`config.mk`:
```
export PLATFORM = ihp-sg13g2
export DESIGN_NAME = uart_rx_core
export DESIGN_NICKNAME = d
export VERILOG_FILES = /design/src/rtl/uart_rx_pkg.sv /design/src/rtl/uart_rx_sampler.sv /design/src/rtl/uart_rx_core.sv
export SDC_FILE = /design/constraint.sdc
export NUM_CORES = 1
export LEC_CHECK = 0
export BUFFER_PORTS_ARGS = -buffer_cell sg13g2_buf_4
export CAP_MARGIN = 20
export CORE_UTILIZATION = 57
export CTS_CLUSTER_SIZE = 4
export DETAILED_ROUTE_END_ITERATION = 8
export GPL_ROUTABILITY_DRIVEN = 0
export PLACE_DENSITY = 0.9
export SYNTH_ARGS = -nofsm -noshare
export SYNTH_HDL_FRONTEND = slang
export SYNTH_SLANG_ARGS = --single-unit
```
`constraint.sdc`:
```
create_clock -name CLK -period 1.4 [get_ports CLK]
set_input_delay 0.14 -clock CLK [delete_from_list [all_inputs] [get_ports CLK]]
set_output_delay 0.14 -clock CLK [all_outputs]
set_load 0.01 [all_outputs]
```
`src/rtl/uart_rx_pkg.sv`:
```
`default_nettype none
// ============================================================================
// Module   : uart_rx_pkg
// Purpose  : Shared types and constants for the UART receiver front end.
// Revision : 1.0 - initial release
// ============================================================================
package uart_rx_pkg;

    localparam int unsigned c_DATA_WIDTH_DEFAULT = 8;

    localparam int unsigned c_PRESCALE_8       = 8;
    localparam int unsigned c_PRESCALE_16      = 16;
    localparam int unsigned c_PRESCALE_32      = 32;
    localparam int unsigned c_PRESCALE_DEFAULT = c_PRESCALE_8;

    typedef enum logic [2:0] {
        IDLE   = 3'd0,
        START  = 3'd1,
        DATA   = 3'd2,
        PARITY = 3'd3,
        STOP   = 3'd4
    } rx_state_t;

    // Unsupported oversampling ratios fall back to the default ratio.
    function automatic int unsigned legal_prescale(input int unsigned p);
        if (p == c_PRESCALE_16 || p == c_PRESCALE_32) begin
            return p;
        end
        return c_PRESCALE_DEFAULT;
    endfunction

endpackage
`default_nettype wire

```
`src/rtl/uart_rx_sampler.sv`:
```
`default_nettype none
// ============================================================================
// Module   : uart_rx_sampler
// Purpose  : Per-bit oversampling counter with 3-sample majority vote.
// Revision : 1.0 - initial release
// ============================================================================
module uart_rx_sampler
    import uart_rx_pkg::*;
#(
    parameter int PRESCALE_W = 6
) (
    input  logic                  CLK,
    input  logic                  RST,
    input  logic                  rx,
    input  logic                  run,
    input  logic [PRESCALE_W-1:0] prescale,
    output logic                  bit_val,
    output logic                  bit_done,
    output logic                  bit_end
);

    logic [PRESCALE_W-1:0] r_edge_cnt;
    logic [2:0]            r_samples;
    logic [PRESCALE_W-1:0] w_half;
    logic [PRESCALE_W-1:0] w_last;

    assign w_half = prescale >> 1;
    assign w_last = prescale - PRESCALE_W'(1);

    assign bit_end  = run && (r_edge_cnt == w_last);
    assign bit_done = run && (r_edge_cnt == w_half + PRESCALE_W'(2));

    // All three samples are settled once the counter reaches P/2+2.
    assign bit_val = (r_samples[0] & r_samples[1]) |
                     (r_samples[1] & r_samples[2]) |
                     (r_samples[0] & r_samples[2]);

    always_ff @(posedge CLK or negedge RST) begin
        if (!RST) begin
            r_edge_cnt <= '0;
            r_samples  <= '0;
        end else if (!run) begin
            r_edge_cnt <= '0;
        end else begin
            r_edge_cnt <= bit_end ? '0 : r_edge_cnt + PRESCALE_W'(1);
            if (r_edge_cnt == w_half - PRESCALE_W'(1)) begin
                r_samples[0] <= rx;
            end
            if (r_edge_cnt == w_half) begin
                r_samples[1] <= rx;
            end
            if (r_edge_cnt == w_half + PRESCALE_W'(1)) begin
                r_samples[2] <= rx;
            end
        end
    end

endmodule
`default_nettype wire

```
`src/rtl/uart_rx_core.sv`:
```
`default_nettype none
// ============================================================================
// Module   : uart_rx_core
// Purpose  : UART receiver: frame FSM, parity/stop checks, flag pulses.
//            Define UART_RX_SYNC_EN to add a 2-flop input synchronizer.
// Revision : 1.0 - initial release
// ============================================================================
module uart_rx_core
    import uart_rx_pkg::*;
#(
    parameter int DATA_WIDTH = c_DATA_WIDTH_DEFAULT,
    parameter int PRESCALE_W = 6
) (
    input  logic                  CLK,
    input  logic                  RST,
    input  logic                  RX_IN,
    input  logic                  PAR_EN,
    input  logic                  PAR_TYP,
    input  logic [PRESCALE_W-1:0] Prescale,
    output logic [DATA_WIDTH-1:0] P_DATA,
    output logic                  data_valid,
    output logic                  par_err,
    output logic                  stp_err
);

    localparam int c_BCW = (DATA_WIDTH > 1) ? $clog2(DATA_WIDTH) : 1;
    localparam logic [c_BCW-1:0] c_LAST_BIT = c_BCW'(DATA_WIDTH - 1);

    logic w_rx;

`ifdef UART_RX_SYNC_EN
    logic [1:0] r_rx_sync;

    always_ff @(posedge CLK or negedge RST) begin
        if (!RST) begin
            r_rx_sync <= 2'b11;
        end else begin
            r_rx_sync <= {r_rx_sync[0], RX_IN};
        end
    end

    assign w_rx = r_rx_sync[1];
`else
    assign w_rx = RX_IN;
`endif

    rx_state_t             r_state,      w_state_nxt;
    logic [PRESCALE_W-1:0] r_prescale,   w_prescale_nxt;
    logic [c_BCW-1:0]      r_bit_cnt,    w_bit_cnt_nxt;
    logic [DATA_WIDTH-1:0] r_data,       w_data_nxt;
    logic                  r_par_en,     w_par_en_nxt;
    logic                  r_par_typ,    w_par_typ_nxt;
    logic                  r_par_fail,   w_par_fail_nxt;
    logic                  r_data_valid, w_data_valid_nxt;
    logic                  r_par_err,    w_par_err_nxt;
    logic                  r_stp_err,    w_stp_err_nxt;

    logic w_run;
    logic w_bit_val;
    logic w_bit_done;
    logic w_bit_end;
    logic w_par_exp;

    assign w_run     = (r_state != IDLE);
    assign w_par_exp = (^r_data) ^ r_par_typ;

    uart_rx_sampler #(
        .PRESCALE_W (PRESCALE_W)
    ) u_sampler (
        .CLK      (CLK),
        .RST      (RST),
        .rx       (w_rx),
        .run      (w_run),
        .prescale (r_prescale),
        .bit_val  (w_bit_val),
        .bit_done (w_bit_done),
        .bit_end  (w_bit_end)
    );

    always_ff @(posedge CLK or negedge RST) begin
        if (!RST) begin
            r_state      <= IDLE;
            r_prescale   <= '0;
            r_bit_cnt    <= '0;
            r_data       <= '0;
            r_par_en     <= 1'b0;
            r_par_typ    <= 1'b0;
            r_par_fail   <= 1'b0;
            r_data_valid <= 1'b0;
            r_par_err    <= 1'b0;
            r_stp_err    <= 1'b0;
        end else begin
            r_state      <= w_state_nxt;
            r_prescale   <= w_prescale_nxt;
            r_bit_cnt    <= w_bit_cnt_nxt;
            r_data       <= w_data_nxt;
            r_par_en     <= w_par_en_nxt;
            r_par_typ    <= w_par_typ_nxt;
            r_par_fail   <= w_par_fail_nxt;
            r_data_valid <= w_data_valid_nxt;
            r_par_err    <= w_par_err_nxt;
            r_stp_err    <= w_stp_err_nxt;
        end
    end

    always_comb begin
        w_state_nxt      = r_state;
        w_prescale_nxt   = r_prescale;
        w_bit_cnt_nxt    = r_bit_cnt;
        w_data_nxt       = r_data;
        w_par_en_nxt     = r_par_en;
        w_par_typ_nxt    = r_par_typ;
        w_par_fail_nxt   = r_par_fail;
        w_data_valid_nxt = 1'b0;
        w_par_err_nxt    = 1'b0;
        w_stp_err_nxt    = 1'b0;

        case (r_state)
            IDLE: begin
                if (!w_rx) begin
                    w_state_nxt    = START;
                    w_prescale_nxt = PRESCALE_W'(legal_prescale(32'(Prescale)));
                    w_bit_cnt_nxt  = '0;
                end
            end
            START: begin
                if (w_bit_done && w_bit_val) begin
                    w_state_nxt = IDLE;
                end else if (w_bit_end) begin
                    w_state_nxt   = DATA;
                    w_bit_cnt_nxt = '0;
                    w_par_en_nxt  = PAR_EN;
                    w_par_typ_nxt = PAR_TYP;
                end
            end
            DATA: begin
                if (w_bit_done) begin
                    w_data_nxt[r_bit_cnt] = w_bit_val;
                end
                if (w_bit_end) begin
                    if (r_bit_cnt == c_LAST_BIT) begin
                        w_state_nxt = r_par_en ? PARITY : STOP;
                    end else begin
                        w_bit_cnt_nxt = r_bit_cnt + c_BCW'(1);
                    end
                end
            end
            PARITY: begin
                if (w_bit_done && (w_bit_val != w_par_exp)) begin
                    w_par_fail_nxt = 1'b1;
                end
                if (w_bit_end) begin
                    w_state_nxt = STOP;
                end
            end
            STOP: begin
                // Decide mid-bit so the next start edge is never missed.
                if (w_bit_done) begin
                    if (!w_bit_val) begin
                        w_stp_err_nxt = 1'b1;
                    end else if (r_par_fail) begin
                        w_par_err_nxt = 1'b1;
                    end else begin
                        w_data_valid_nxt = 1'b1;
                    end
                    w_par_fail_nxt = 1'b0;
                    w_state_nxt    = IDLE;
                end
            end
            default: begin
                w_state_nxt = IDLE;
            end
        endcase
    end

    assign P_DATA     = r_data;
    assign data_valid = r_data_valid;
    assign par_err    = r_par_err;
    assign stp_err    = r_stp_err;

endmodule
`default_nettype wire
```
==> results of run 1 <==
[power by group through the flow]
stage	registers (uW)	logic, uW	clock network [uW]
after detailed placement	1750	988	0
after floorplan	1730	772	0
after CTS	1740	994	445
after global placement	1740	968	0
after global routing	1770	1110	486
final	1740	1010	437
[per-stage QoR]
stage / worst slack [ns] / cell area (sq um) / utilization, % / hold WS (ns) / total power, uW
global route: 0.0005936 / 3678 / 68.83 / 0.09070 / 3369
detailed placement: 0.07574 / 3531 / 66.08 / 0.2724 / 2742
global placement: 0.1116 / 3531 / 66.08 / 0.2650 / 2710
floorplan: 0.2293 / 3193 / - / 0.2370 / 2499
finish: 0.08737 / 3678 / 68.83 / 0.1115 / 3181
CTS: 0.04984 / 3661 / 68.52 / 0.1058 / 3178
[area by class of cell]
type                       instances  area share (%)
clock buffer                       9           3.552
inverter                          10           1.480
multi-input combinational        139           41.24
sequential                        32           42.62
timing repair buffer              35           11.10
[registers in the layout (all words and copies together) (netlist names)]
name                  flops
u_sampler.r_edge_cnt      6
data_valid                1
r_par_en                  1
par_err                   1
r_state                   3
stp_err                   1
u_sampler.r_samples       3
r_par_fail                1
r_par_typ                 1
r_prescale                3
r_bit_cnt                 3
P_DATA                    8
[layer usage]
metal | GRT usage, % | vias up
Metal1 | - | 748
Metal3 | 9.645 | 34
Metal2 | 18.23 | 625
Metal4 | 0 | 0
Metal5 | 0 | -
[synthesized netlist by cell type (2+ instances only)]
cell type  count  area, sq um
nor2_1        16        116.1
mux2_1        14        254.0
nor4_1         3        32.66
a21oi_1        9        81.65
inv_1         10        54.43
o21ai_1       16        145.2
nand2_1       11        79.83
nor3_1         6        54.43
nand2b_1       4        36.29
a221oi_1       2        29.03
xnor2_1       12        174.2
nor2b_1        5        45.36
nor2_2         4        43.55
xor2_1         7        101.6
nand4_1        5        54.43
and2_1         3        27.22
nand3b_1       2        25.40
or2_1          3        27.22
nand3_1       10        90.72
dfrbpq_1      32         1568
[cells by family (layout without fill, tap and decap cells)]
| group | count (synthesis) | count (layout) |
|---|---|---|
| AOI/OAI and AO/OA | 29 | 29 |
| xor gates and xnor gates | 19 | 19 |
| and+or+nand+nor | 77 | 77 |
| buffers and inverters | 14 | 54 |
| muxes | 14 | 14 |
| DFF | 32 | 32 |
[repair_timing]
item	in CTS	in global routing
setup endpoints to repair	0	5
setup buffers	0	2
endpoints found under the hold margin	0	0
[final timing paths]
kind | end
max | r_par_en
min | r_par_typ
max reg2reg | r_par_en
min reg2reg | data_valid
max in group asynchronous | u_sampler.r_edge_cnt[1]
min in group asynchronous | r_state[1]
[worst register-to-register path: stages, from the launching register on]
cell      delay, ns
dfrbpq_1       0.24
xnor2_1        0.12
nand3_1        0.11
a221oi_1       0.19
buf_2          0.14
buf_1          0.07
inv_1          0.03
nor2_1         0.11
mux2_1         0.18
==> results.md, run 1 <==
* Slowest Stage Delay on Critical Path at 0.24 ns
* Max-Cap Viols at 0
* Worst vdd ir at 7.842 mV
* Critical Path RT at 1.50 ns
* Cells after DPL at 214
* Type of origin of the critical path: flop
* Most common cell after layout, fill and taps aside: dfrbpq_1
* Post-layout min period at 1.313 ns
* H-tree Lvls at 3
* Final non-filler cell total at 225
* XOR/XNOR Fraction of Synth Area at 8.636%
* Total Routed Length at 5.262 mm
* CP Launch Point: u_sampler.r_edge_cnt[4]
* Register area at 1568 sq um
* Cells on worst reg2reg path at 8
* Post-synth cell types at 31
* Syn. warnings at 1
* Flop2flop setup slack at 0.09 ns
* Crit path max fanout at 5
* Clock buffer depth at 2
* Mapped Cells at 185
* Area delta synth->final at 15.17%
* Overflow after GRT at 0
* Worst path bufs/invs at 3
* Port bufs at 21
* DR vias at 1407
* Final #Nets at 238
* HP Class: in -> reg
* Clock Power Share at 13.7%
* Wire length on Metal4 at 157 microns
* Sequential fraction of the synthesis area at 49.09%
* Cell internal pwr at 2279 uW
* Die Span Y at 109.9 microns
* Seq pwr share at 54.7%
* Crit path depth at 8
* Psw at 902.2 uW
* Cell chosen for the clock root: buf_4
* CTS Hold Buffers Added at 0
* # Taps at 0
* Pwr Density at 865.0 nW/um^2
* Post-CTS Resized at 0
* Crit path cell chain: xnor2_1 -> nand3_1 -> a221oi_1 -> buf_2 -> buf_1 -> inv_1 -> nor2_1 -> mux2_1
* Antenna cells at 0
* DRC at 0
* Layout cell share with drive strength beyond 1 at 17.33%
* Synthesized area at 3193 sq um
* DR iter-0 viols at 96
* Main combinational cell family by area after synthesis: simple AND/OR/NAND/NOR gates
* Antenna Violating Nets Remaining at 0
* Final slew viol count at 0
* DIE AREA at 12070 sq um
* Clock sink total at 32
* Post-synthesis simple-gate area fraction at 22.16%
* Compound-Gate Fraction of Synth Area at 8.749%
* Combinational power share at 31.6%
* Setup TNS at 0 ns
* Vias in the first global route at 1454
* RR Startpoint: u_sampler.r_edge_cnt[4]
* Worst Skew at 0.003667 ns
* Final period util at 93.76%
* Drt via density at 6.253
* WL per Instance at 23.39 microns
* DR WL Metal3 at 2.273 mm
* HP Start: PAR_TYP
* CTS tree: built
* Crit path max-delay cell type: dfrbpq_1
* Max Freq at 0.7618 GHz
* Syn nets at 196
* Highest routed metal layer: Metal4
* Max-fanout violation count at 0
* Status: finished clean
* Cts bufs inserted at 9
* Slew headroom at 88.15%
* Row Count at 19
* Commonest cells after routing, fill and taps aside: dfrbpq_1 (32), buf_4 (30), nor2_1 (16), o21ai_1 (16), mux2_1 (14)
* Multiplexer share of the synthesized area at 7.955%
* Global-route wire length before repair at 8.827 mm
* DIE WIDTH at 109.9 microns
* Switching Share at 28.36%
* Worst skew pair latency at 0.22 ns
* # setup viols final at 0
* RSZ-0062 raised after global routing: no
* Pin count of the biggest net entering global routing at 9
* Crit path kind: reg -> reg
* WP data arrival at 1.42 ns
* Top_reg_cell synth: dfrbpq_1
* Initial Utilization at 59.76%
* IO Pins at 22
* DR pass1 iterations at 4
* Filler Cell Count at 250
* Wl on Metal2 at 2.831 mm
* Core area at 5343 sq um
* Leakage at 0.1263 uW
* Tot GR Track Use at 6.677%
* Avg Cell Area, Syn at 17.26 sq um
* Clk slew on worst S/H paths at 0.04 ns
* Hold Crit Depth at 2
* Worst Setup End Kind: flop
* Crit path max-delay family: buffers and inverters
* Multi-input logic area at 1517 sq um
* #FFs+latches synth at 32
* Final hold violations at 0
* Slew @ Worst Pin at 0.2972 ns
* Initial antenna violation count at 0
* HPWL after detailed placement at 4.102 mm
(Power assumes the default switching activity.)
==> run 2: changes to the inputs <==
--- a/config.mk
+++ b/config.mk
@@ -7,6 +7,7 @@
 export LEC_CHECK = 0
 export BUFFER_PORTS_ARGS = -buffer_cell sg13g2_buf_4
 export CAP_MARGIN = 20
+export CORE_MARGIN = 20
 export CORE_UTILIZATION = 57
 export CTS_CLUSTER_SIZE = 4
 export DETAILED_ROUTE_END_ITERATION = 8
==> run 2 against run 1 <==
Clock skew increased by 0.0042 ns. Worst setup slack improved by 0.011 ns. Sequential cell count unchanged. Utilization about the same. Cell area about the same. Maximum frequency increased by 0.82%. Register-to-register slack about the same. Hold slack about the same. Via count decreased by 2.1%. Wire length increased by 1.5%. Combinational power about the same. Critical endpoint is now r_par_typ.
==> results.md, run 2 (same netlist as run 1, synthesis figures left out) <==
* Clock sink total at 32 (unchanged)
* Crit path max fanout at 5 (unchanged)
* Most common cell after layout, fill and taps aside: dfrbpq_1 (unchanged)
* DIE WIDTH at 114.9 microns (was 109.9 microns)
* Combinational power share at 30.9% (was 31.6%)
* Final period util at 92.99% (was 93.76%)
* Slew headroom at 89.88% (was 88.15%)
* Area delta synth->final at 15.11% (was 15.17%)
* Critical Path RT at 1.50 ns (about the same)
* DRC at 0 (unchanged)
* Final #Nets at 237 (was 238)
* Final slew viol count at 0 (unchanged)
* Clk slew on worst S/H paths at 0.04 ns (about the same)
* RSZ-0062 raised after global routing: no (unchanged)
* Port bufs at 21 (unchanged)
* DIE AREA at 13190 sq um (was 12070 sq um)
* Max reg flops at 8 (unchanged)
* Leakage at 0.1212 uW (was 0.1263 uW)
* Vias in the first global route at 1406 (was 1454)
* HP Class: in -> reg (unchanged)
* DR pass1 iterations at 4 (unchanged)
* Max Freq at 0.7681 GHz (was 0.7618 GHz)
* Antenna Violating Nets Remaining at 0 (unchanged)
* Crit path cell chain: xor2_1 -> a21oi_1 -> a221oi_1 -> buf_2 -> buf_1 -> inv_1 -> nor2_1 -> mux2_1 (was xnor2_1 -> nand3_1 -> a221oi_1 -> buf_2 -> buf_1 -> inv_1 -> nor2_1 -> mux2_1)
* Worst Skew at 0.007890 ns (was 0.003667 ns)
* # Taps at 0 (unchanged)
* Slew @ Worst Pin at 0.2537 ns (was 0.2972 ns)
* Drt via density at 6.147 (was 6.253)
* IO Pins at 22 (unchanged)
* Global-route wire length before repair at 8.510 mm (was 8.827 mm)
* WP data arrival at 1.40 ns (was 1.42 ns)
* Cts bufs inserted at 9 (unchanged)
* Slowest Stage Delay on Critical Path at 0.26 ns (was 0.24 ns)
* Final hold violations at 0 (unchanged)
* Overflow after GRT at 0 (unchanged)
* Worst vdd ir at 5.399 mV (was 7.842 mV)
* WL per Instance at 23.84 microns (was 23.39 microns)
* Core area at 5343 sq um (unchanged)
* Crit path kind: reg -> reg (unchanged)
* DR vias at 1377 (was 1407)
* Worst Setup End Kind: flop (unchanged)
* CTS Hold Buffers Added at 0 (unchanged)
* H-tree Lvls at 3 (unchanged)
* Max-Cap Viols at 0 (unchanged)
* Total Routed Length at 5.340 mm (was 5.262 mm)
* Design Area, Final at 3676 sq um (was 3678 sq um)
* Antenna cells at 0 (unchanged)
* Pin count of the biggest net entering global routing at 9 (unchanged)
* DR iter-0 viols at 63 (was 96)
* Psw at 900.0 uW (was 902.2 uW)
* Placed Area at 3524 sq um (was 3531 sq um)
* HPWL after detailed placement at 4.092 mm (was 4.102 mm)
* Cell internal pwr at 2280 uW (was 2279 uW)
* Initial antenna violation count at 0 (unchanged)
* # setup viols final at 0 (unchanged)
* Switching Share at 28.30% (was 28.36%)
* Pwr Density at 865.1 nW/um^2 (was 865.0 nW/um^2)
* Row Count at 19 (unchanged)
* Seq pwr share at 55.3% (was 54.7%)
* Die Span Y at 114.9 microns (was 109.9 microns)
* Crit path max-delay cell type: dfrbpq_1 (unchanged)
* Clock Power Share at 13.7% (about the same)
* Cell chosen for the clock root: buf_4 (unchanged)
* CTS tree: built (unchanged)
* Clock buffer depth at 2 (unchanged)
* Status: finished clean (unchanged)
* Tot GR Track Use at 6.086% (was 6.677%)
* Post-layout min period at 1.302 ns (was 1.313 ns)
* Type of origin of the critical path: flop (unchanged)
* Max-fanout violation count at 0 (unchanged)
* Commonest cells after routing, fill and taps aside: dfrbpq_1 (32), buf_4 (30), nor2_1 (16), o21ai_1 (16), mux2_1 (14) (unchanged)
* Setup TNS at 0 ns (unchanged)
* Initial Utilization at 59.76% (unchanged)
* Layout cell share with drive strength beyond 1 at 18.30% (was 17.33%)
* Worst skew pair latency at 0.22 ns (about the same)
-- run 2: cell types whose count changed in the layout (fill, tap and decap cells not counted), sizes merged --
cell / change
buf: -1
-- run 2: metal layers --
metal   global-route usage [%]  routed length, microns  up-vias
Metal4                       0                     146        0
Metal2                   15.89                    2844      603
Metal1                       -                       -      744
Metal3                   9.273                    2349       30
Metal5                       0                       0        -
-- run 2: repair_timing --
| action | 4_1_cts | 5_1_grt |
|---|---|---|
| pin swaps | 0 | 2 |
| setup buffers | 0 | 2 |
| endpoints found under the setup margin | 1 | 13 |
| gates resized for setup | 1 | 1 |
-- run 2: path summary, 6_finish.rpt --
path | start | to | slack, ns | depth (start not counted)
min in group asynchronous | RST | r_state[1] | 0.12 | 1
hold / removal | PAR_EN | r_par_en | 0.11 | 2
setup reg to reg | u_sampler.r_edge_cnt[5] | r_par_typ | 0.1 | 8
setup / recovery | u_sampler.r_edge_cnt[5] | r_par_typ | 0.1 | 8
hold reg to reg | r_par_fail | data_valid | 0.29 | 1
max in group asynchronous | RST | u_sampler.r_edge_cnt[4] | 0.97 | 2
-- run 2: per-stage QoR --
| step | power [uW] | utilization (%) | hold WS, ns | worst slack, ns | std cells |
|---|---|---|---|---|---|
| floorplan | 2499 | - | 0.2370 | 0.2293 | 185 |
| global placement | 2700 | 65.94 | 0.2661 | 0.05770 | 213 |
| detailed placement | 2730 | 65.94 | 0.2826 | 0.008842 | 213 |
| CTS | 3174 | 68.49 | 0.1063 | 0.003237 | 222 |
| global route | 3354 | 68.79 | 0.09704 | 0.007175 | 224 |
| finish | 3180 | 68.79 | 0.1111 | 0.09810 | 224 |
-- run 2: critical path, delay by kind of cell (launching register included) --
kind                   cells  cell delay, ns
buffers and inverters      3            0.25
AO/OA/AOI/OAI              2            0.22
XOR/XNOR                   1            0.17
multiplexers               1            0.18
flip-flops                 1            0.26
AND/OR/NAND/NOR            1            0.11
-- run 2: cell type report --
type                            count  area, sq um
Multi-Input combinational cell    139         1522
Sequential cell                    32         1568
Fill cell                         273         1667
Timing Repair Buffer               34        401.0
Clock buffer                        9        130.6
Inverter                           10        54.43
-- run 2: power groups by stage --
stage	logic [uW]	registers, uW	clock network (uW)
3_3_place_gp	936	1760	0
4_1_cts	970	1760	447
2_1_floorplan	772	1730	0
6_report	984	1760	437
3_5_place_dp	958	1770	0
5_1_grt	1090	1780	480
==> run 3: changes to the inputs <==
--- a/config.mk
+++ b/config.mk
@@ -5,6 +5,7 @@
 export SDC_FILE = /design/constraint.sdc
 export NUM_CORES = 1
 export LEC_CHECK = 0
+export ABC_AREA = 1
 export BUFFER_PORTS_ARGS = -buffer_cell sg13g2_buf_4
 export CAP_MARGIN = 20
 export CORE_MARGIN = 20
==> run 3 against run 2 <==
Via count is 12% higher. First-iteration DRC count is 9.5% lower. Clock-buffer cell count stayed put. Area after synthesis is 1.0% higher. Wire length hardly changed.
==> results.md, run 3 <==
* Sequential fraction of the synthesis area at 48.59% (was 49.09%)
* Seq pwr share at 54.4% (was 55.3%)
* Pin count of the biggest net entering global routing at 9 (unchanged)
* IO Pins at 22 (unchanged)
* Post-CTS Resized at 0 (was 1)
* Final hold violations at 0 (unchanged)
* Clock buffer depth at 2 (unchanged)
* Clock sink total at 32 (unchanged)
* CTS tree: built (unchanged)
* Post-layout min period at 1.291 ns (was 1.302 ns)
* Psw at 1005 uW (was 900.0 uW)
* Most numerous cell on the critical path: nor2_1
* Count leader, synth: nand2_1 (was dfrbpq_1)
* Leakage at 0.1218 uW (was 0.1212 uW)
* Syn nets at 234 (was 196)
* Commonest cells after routing, fill and taps aside: nand2_1 (40), dfrbpq_1 (32), buf_4 (30) (was dfrbpq_1 (32), buf_4 (30), nor2_1 (16), o21ai_1 (16), mux2_1 (14))
* Max-Cap Viols at 0 (unchanged)
* Cell internal pwr at 2243 uW (was 2280 uW)
* Post-CTS setup buffers at 0 (unchanged)
* Crit path max fanout at 4 (was 5)
* Slowest Stage Delay on Critical Path at 0.23 ns (was 0.26 ns)
* Crit path max-delay cell type: nand4_1 (was dfrbpq_1)
* Port bufs at 21 (unchanged)
* DR iter-0 viols at 57 (was 63)
* Tot GR Track Use at 5.997% (was 6.086%)
* Initial Utilization at 59.99% (was 59.76%)
* Type of origin of the critical path: flop (unchanged)
* Worst r2r dst: P_DATA[5] (was r_par_typ)
* WP data arrival at 1.38 ns (was 1.40 ns)
* Clock Power Share at 13.4% (was 13.7%)
* WL per Instance at 20.69 microns (was 23.84 microns)
* Register area at 1568 sq um (unchanged)
* Post-synth top cells: nand2_1 (40), dfrbpq_1 (32), inv_1 (27) (was dfrbpq_1 (32), nor2_1 (16), o21ai_1 (16))
* Core area at 5378 sq um (was 5343 sq um)
* CTS Hold Buffers Added at 0 (unchanged)
* #FFs+latches synth at 32 (unchanged)
* Drt via density at 5.953 (was 6.147)
* Antenna Violating Nets Remaining at 0 (unchanged)
* Filler Cell Count at 276 (was 273)
* Design Area, Final at 3700 sq um (was 3676 sq um)
* Slew headroom at 90.97% (was 89.88%)
* Global-route wire length before repair at 8.971 mm (was 8.510 mm)
* Area contributors post-synth: dfrbpq_1 (49%), nand2_1 (9.0%), xnor2_1 (6.3%) (was dfrbpq_1 (49%), mux2_1 (8.0%), xnor2_1 (5.5%))
* HP Class: in -> reg (unchanged)
* Syn. warnings at 1 (unchanged)
* Mapped Cells at 223 (was 185)
* Overflow after GRT at 0 (unchanged)
* Cells after DPL at 249 (was 213)
* DRC at 0 (unchanged)
* Final slew viol count at 0 (unchanged)
* Worst path bufs/invs at 1 (was 3)
* RR Startpoint: u_sampler.r_edge_cnt[4] (was u_sampler.r_edge_cnt[5])
* Worst Setup End Kind: flop (unchanged)
* Antenna cells at 0 (unchanged)
* HP Start: PAR_EN (unchanged)
* HPWL after detailed placement at 4.316 mm (was 4.092 mm)
* Status: finished clean (unchanged)
* DIE WIDTH at 115.2 microns (was 114.9 microns)
* DR vias at 1536 (was 1377)
* Combinational power share at 32.2% (was 30.9%)
* Area leader, netlist: dfrbpq_1 (unchanged)
* Cts bufs inserted at 9 (unchanged)
* Initial antenna violation count at 0 (unchanged)
* Hold_ws at 0.1026 ns (was 0.1111 ns)
* Avg Cell Area, Syn at 14.47 sq um (was 17.26 sq um)
* Worst Skew at 0.003166 ns (was 0.007890 ns)
* Top_reg_cell synth: dfrbpq_1 (unchanged)
* Max-fanout violation count at 0 (unchanged)
* Vias in the first global route at 1529 (was 1406)
* H-tree Lvls at 3 (unchanged)
* Synthesized area at 3226 sq um (was 3193 sq um)
* # setup viols final at 0 (unchanged)
* Final #Nets at 271 (was 237)
* Hold Crit Depth at 3 (was 2)
* Placed Area at 3569 sq um (was 3524 sq um)
* Setup TNS at 0 ns (unchanged)
* Crit path cell chain: inv_4 -> nand2_1 -> nand2b_1 -> nor2_1 -> nand4_1 -> nor3_1 -> nor2_1 -> a21oi_1 (was xor2_1 -> a21oi_1 -> a221oi_1 -> buf_2 -> buf_1 -> inv_1 -> nor2_1 -> mux2_1)
* # Taps at 0 (unchanged)
* Row Count at 19 (unchanged)
* RSZ-0062 raised after global routing: no (unchanged)
* Layout cell share with drive strength beyond 1 at 17.44% (was 18.30%)
* Cell chosen for the clock root: buf_4 (unchanged)
* Switching Share at 30.93% (was 28.30%)
* Clk slew on worst S/H paths at 0.04 ns (about the same)
* Most common cell after layout, fill and taps aside: nand2_1 (was dfrbpq_1)
* Max Freq at 0.7747 GHz (was 0.7681 GHz)
* Slew @ Worst Pin at 0.2263 ns (was 0.2537 ns)
* Pwr Density at 877.8 nW/um^2 (was 865.1 nW/um^2)
* Min-Delay Endpoint: r_par_en (unchanged)
* Synth top area share at 48.59% (was 49.09%)
* Worst vdd ir at 6.865 mV (was 5.399 mV)
* Crit path kind: reg -> reg (unchanged)
* Die Span Y at 115.2 microns (was 114.9 microns)
* Final period util at 92.21% (was 92.99%)
* Post-synth cell types at 25 (was 31)
* Total Routed Length at 5.337 mm (was 5.340 mm)
* DR pass1 iterations at 4 (unchanged)
* Worst skew pair latency at 0.22 ns (about the same)
* Crit path max-delay family: simple AND/OR/NAND/NOR gates (was flip-flops)
* Max reg flops at 8 (unchanged)
* Flop2flop setup slack at 0.11 ns (was 0.1 ns)
* Final non-filler cell total at 258 (was 224)
* Critical Path RT at 1.49 ns (was 1.50 ns)
* Area delta synth->final at 14.68% (was 15.11%)
* Multi-input logic area at 1486 sq um (was 1522 sq um)
* DIE AREA at 13280 sq um (was 13190 sq um)
* Cells on worst reg2reg path at 8 (unchanged)
==> run 3: cells by family (layout without fill, tap and decap cells) <==
kind of cell    Yosys count  after routing  share of synthesized area [%]
simple gates            115            115                          29.75
flops                    32             32                          48.59
buf+inv                  30             65                          5.343
compound gates           28             28                          8.098
xor+xnor                 17             17                          7.649
mux                       1              1                         0.5624
==> run 3: worst max-delay path by stage <==
| stage | slack [ns] | endpoint | startpoint | cells after the start |
|---|---|---|---|---|
| global placement | 0.22 | P_DATA[5] | u_sampler.r_edge_cnt[4] | 8 |
| CTS | 0.12 | P_DATA[5] | u_sampler.r_edge_cnt[4] | 8 |
| detailed placement | 0.14 | P_DATA[5] | u_sampler.r_edge_cnt[4] | 8 |
| finish | 0.11 | P_DATA[5] | u_sampler.r_edge_cnt[4] | 8 |
| global route | 0.02 | r_state[1] | u_sampler.r_edge_cnt[4] | 11 |
| floorplan | 0.37 | r_state[1] | r_prescale[3] | 10 |
==> run 3: power by group through the flow <==
stage                     clock, uW  sequential [uW]  combinational, uW
after detailed placement          0             1780               1040
after CTS                       444             1770               1040
final                           434             1770               1050
after global placement            0             1770               1000
after global routing            486             1800               1180
after floorplan                   0             1740                814
==> run 3: layout make-up <==
type	instances	share of cell area (%)
Sequential cell	32	42.37
Multi-Input combinational cell	161	40.17
Timing Repair Buffer	27	9.465
Inverter	29	4.463
Clock buffer	9	3.531
==> run 3: stage by stage <==
step	setup slack (ns)	util [%]	power (uW)
5_1_grt	0.02190	68.79	3464
4_1_cts	0.1160	68.79	3253
6_report	0.1091	68.79	3248
3_3_place_gp	0.2236	66.36	2776
2_1_floorplan	0.3701	-	2552
3_5_place_dp	0.1441	66.36	2817
==> run 3: worst min-delay path, stage by stage <==
cell and delay (ns):
buf_4 0.06, nor2_1 0.06, a21oi_1 0.03
==> run 3: metal layers <==
metal	vias to the layer above	GRT usage (%)	wire length, microns
Metal5	-	0	12
Metal1	816	-	-
Metal2	695	16.14	2868
Metal3	23	8.819	2349
Metal4	2	0	106
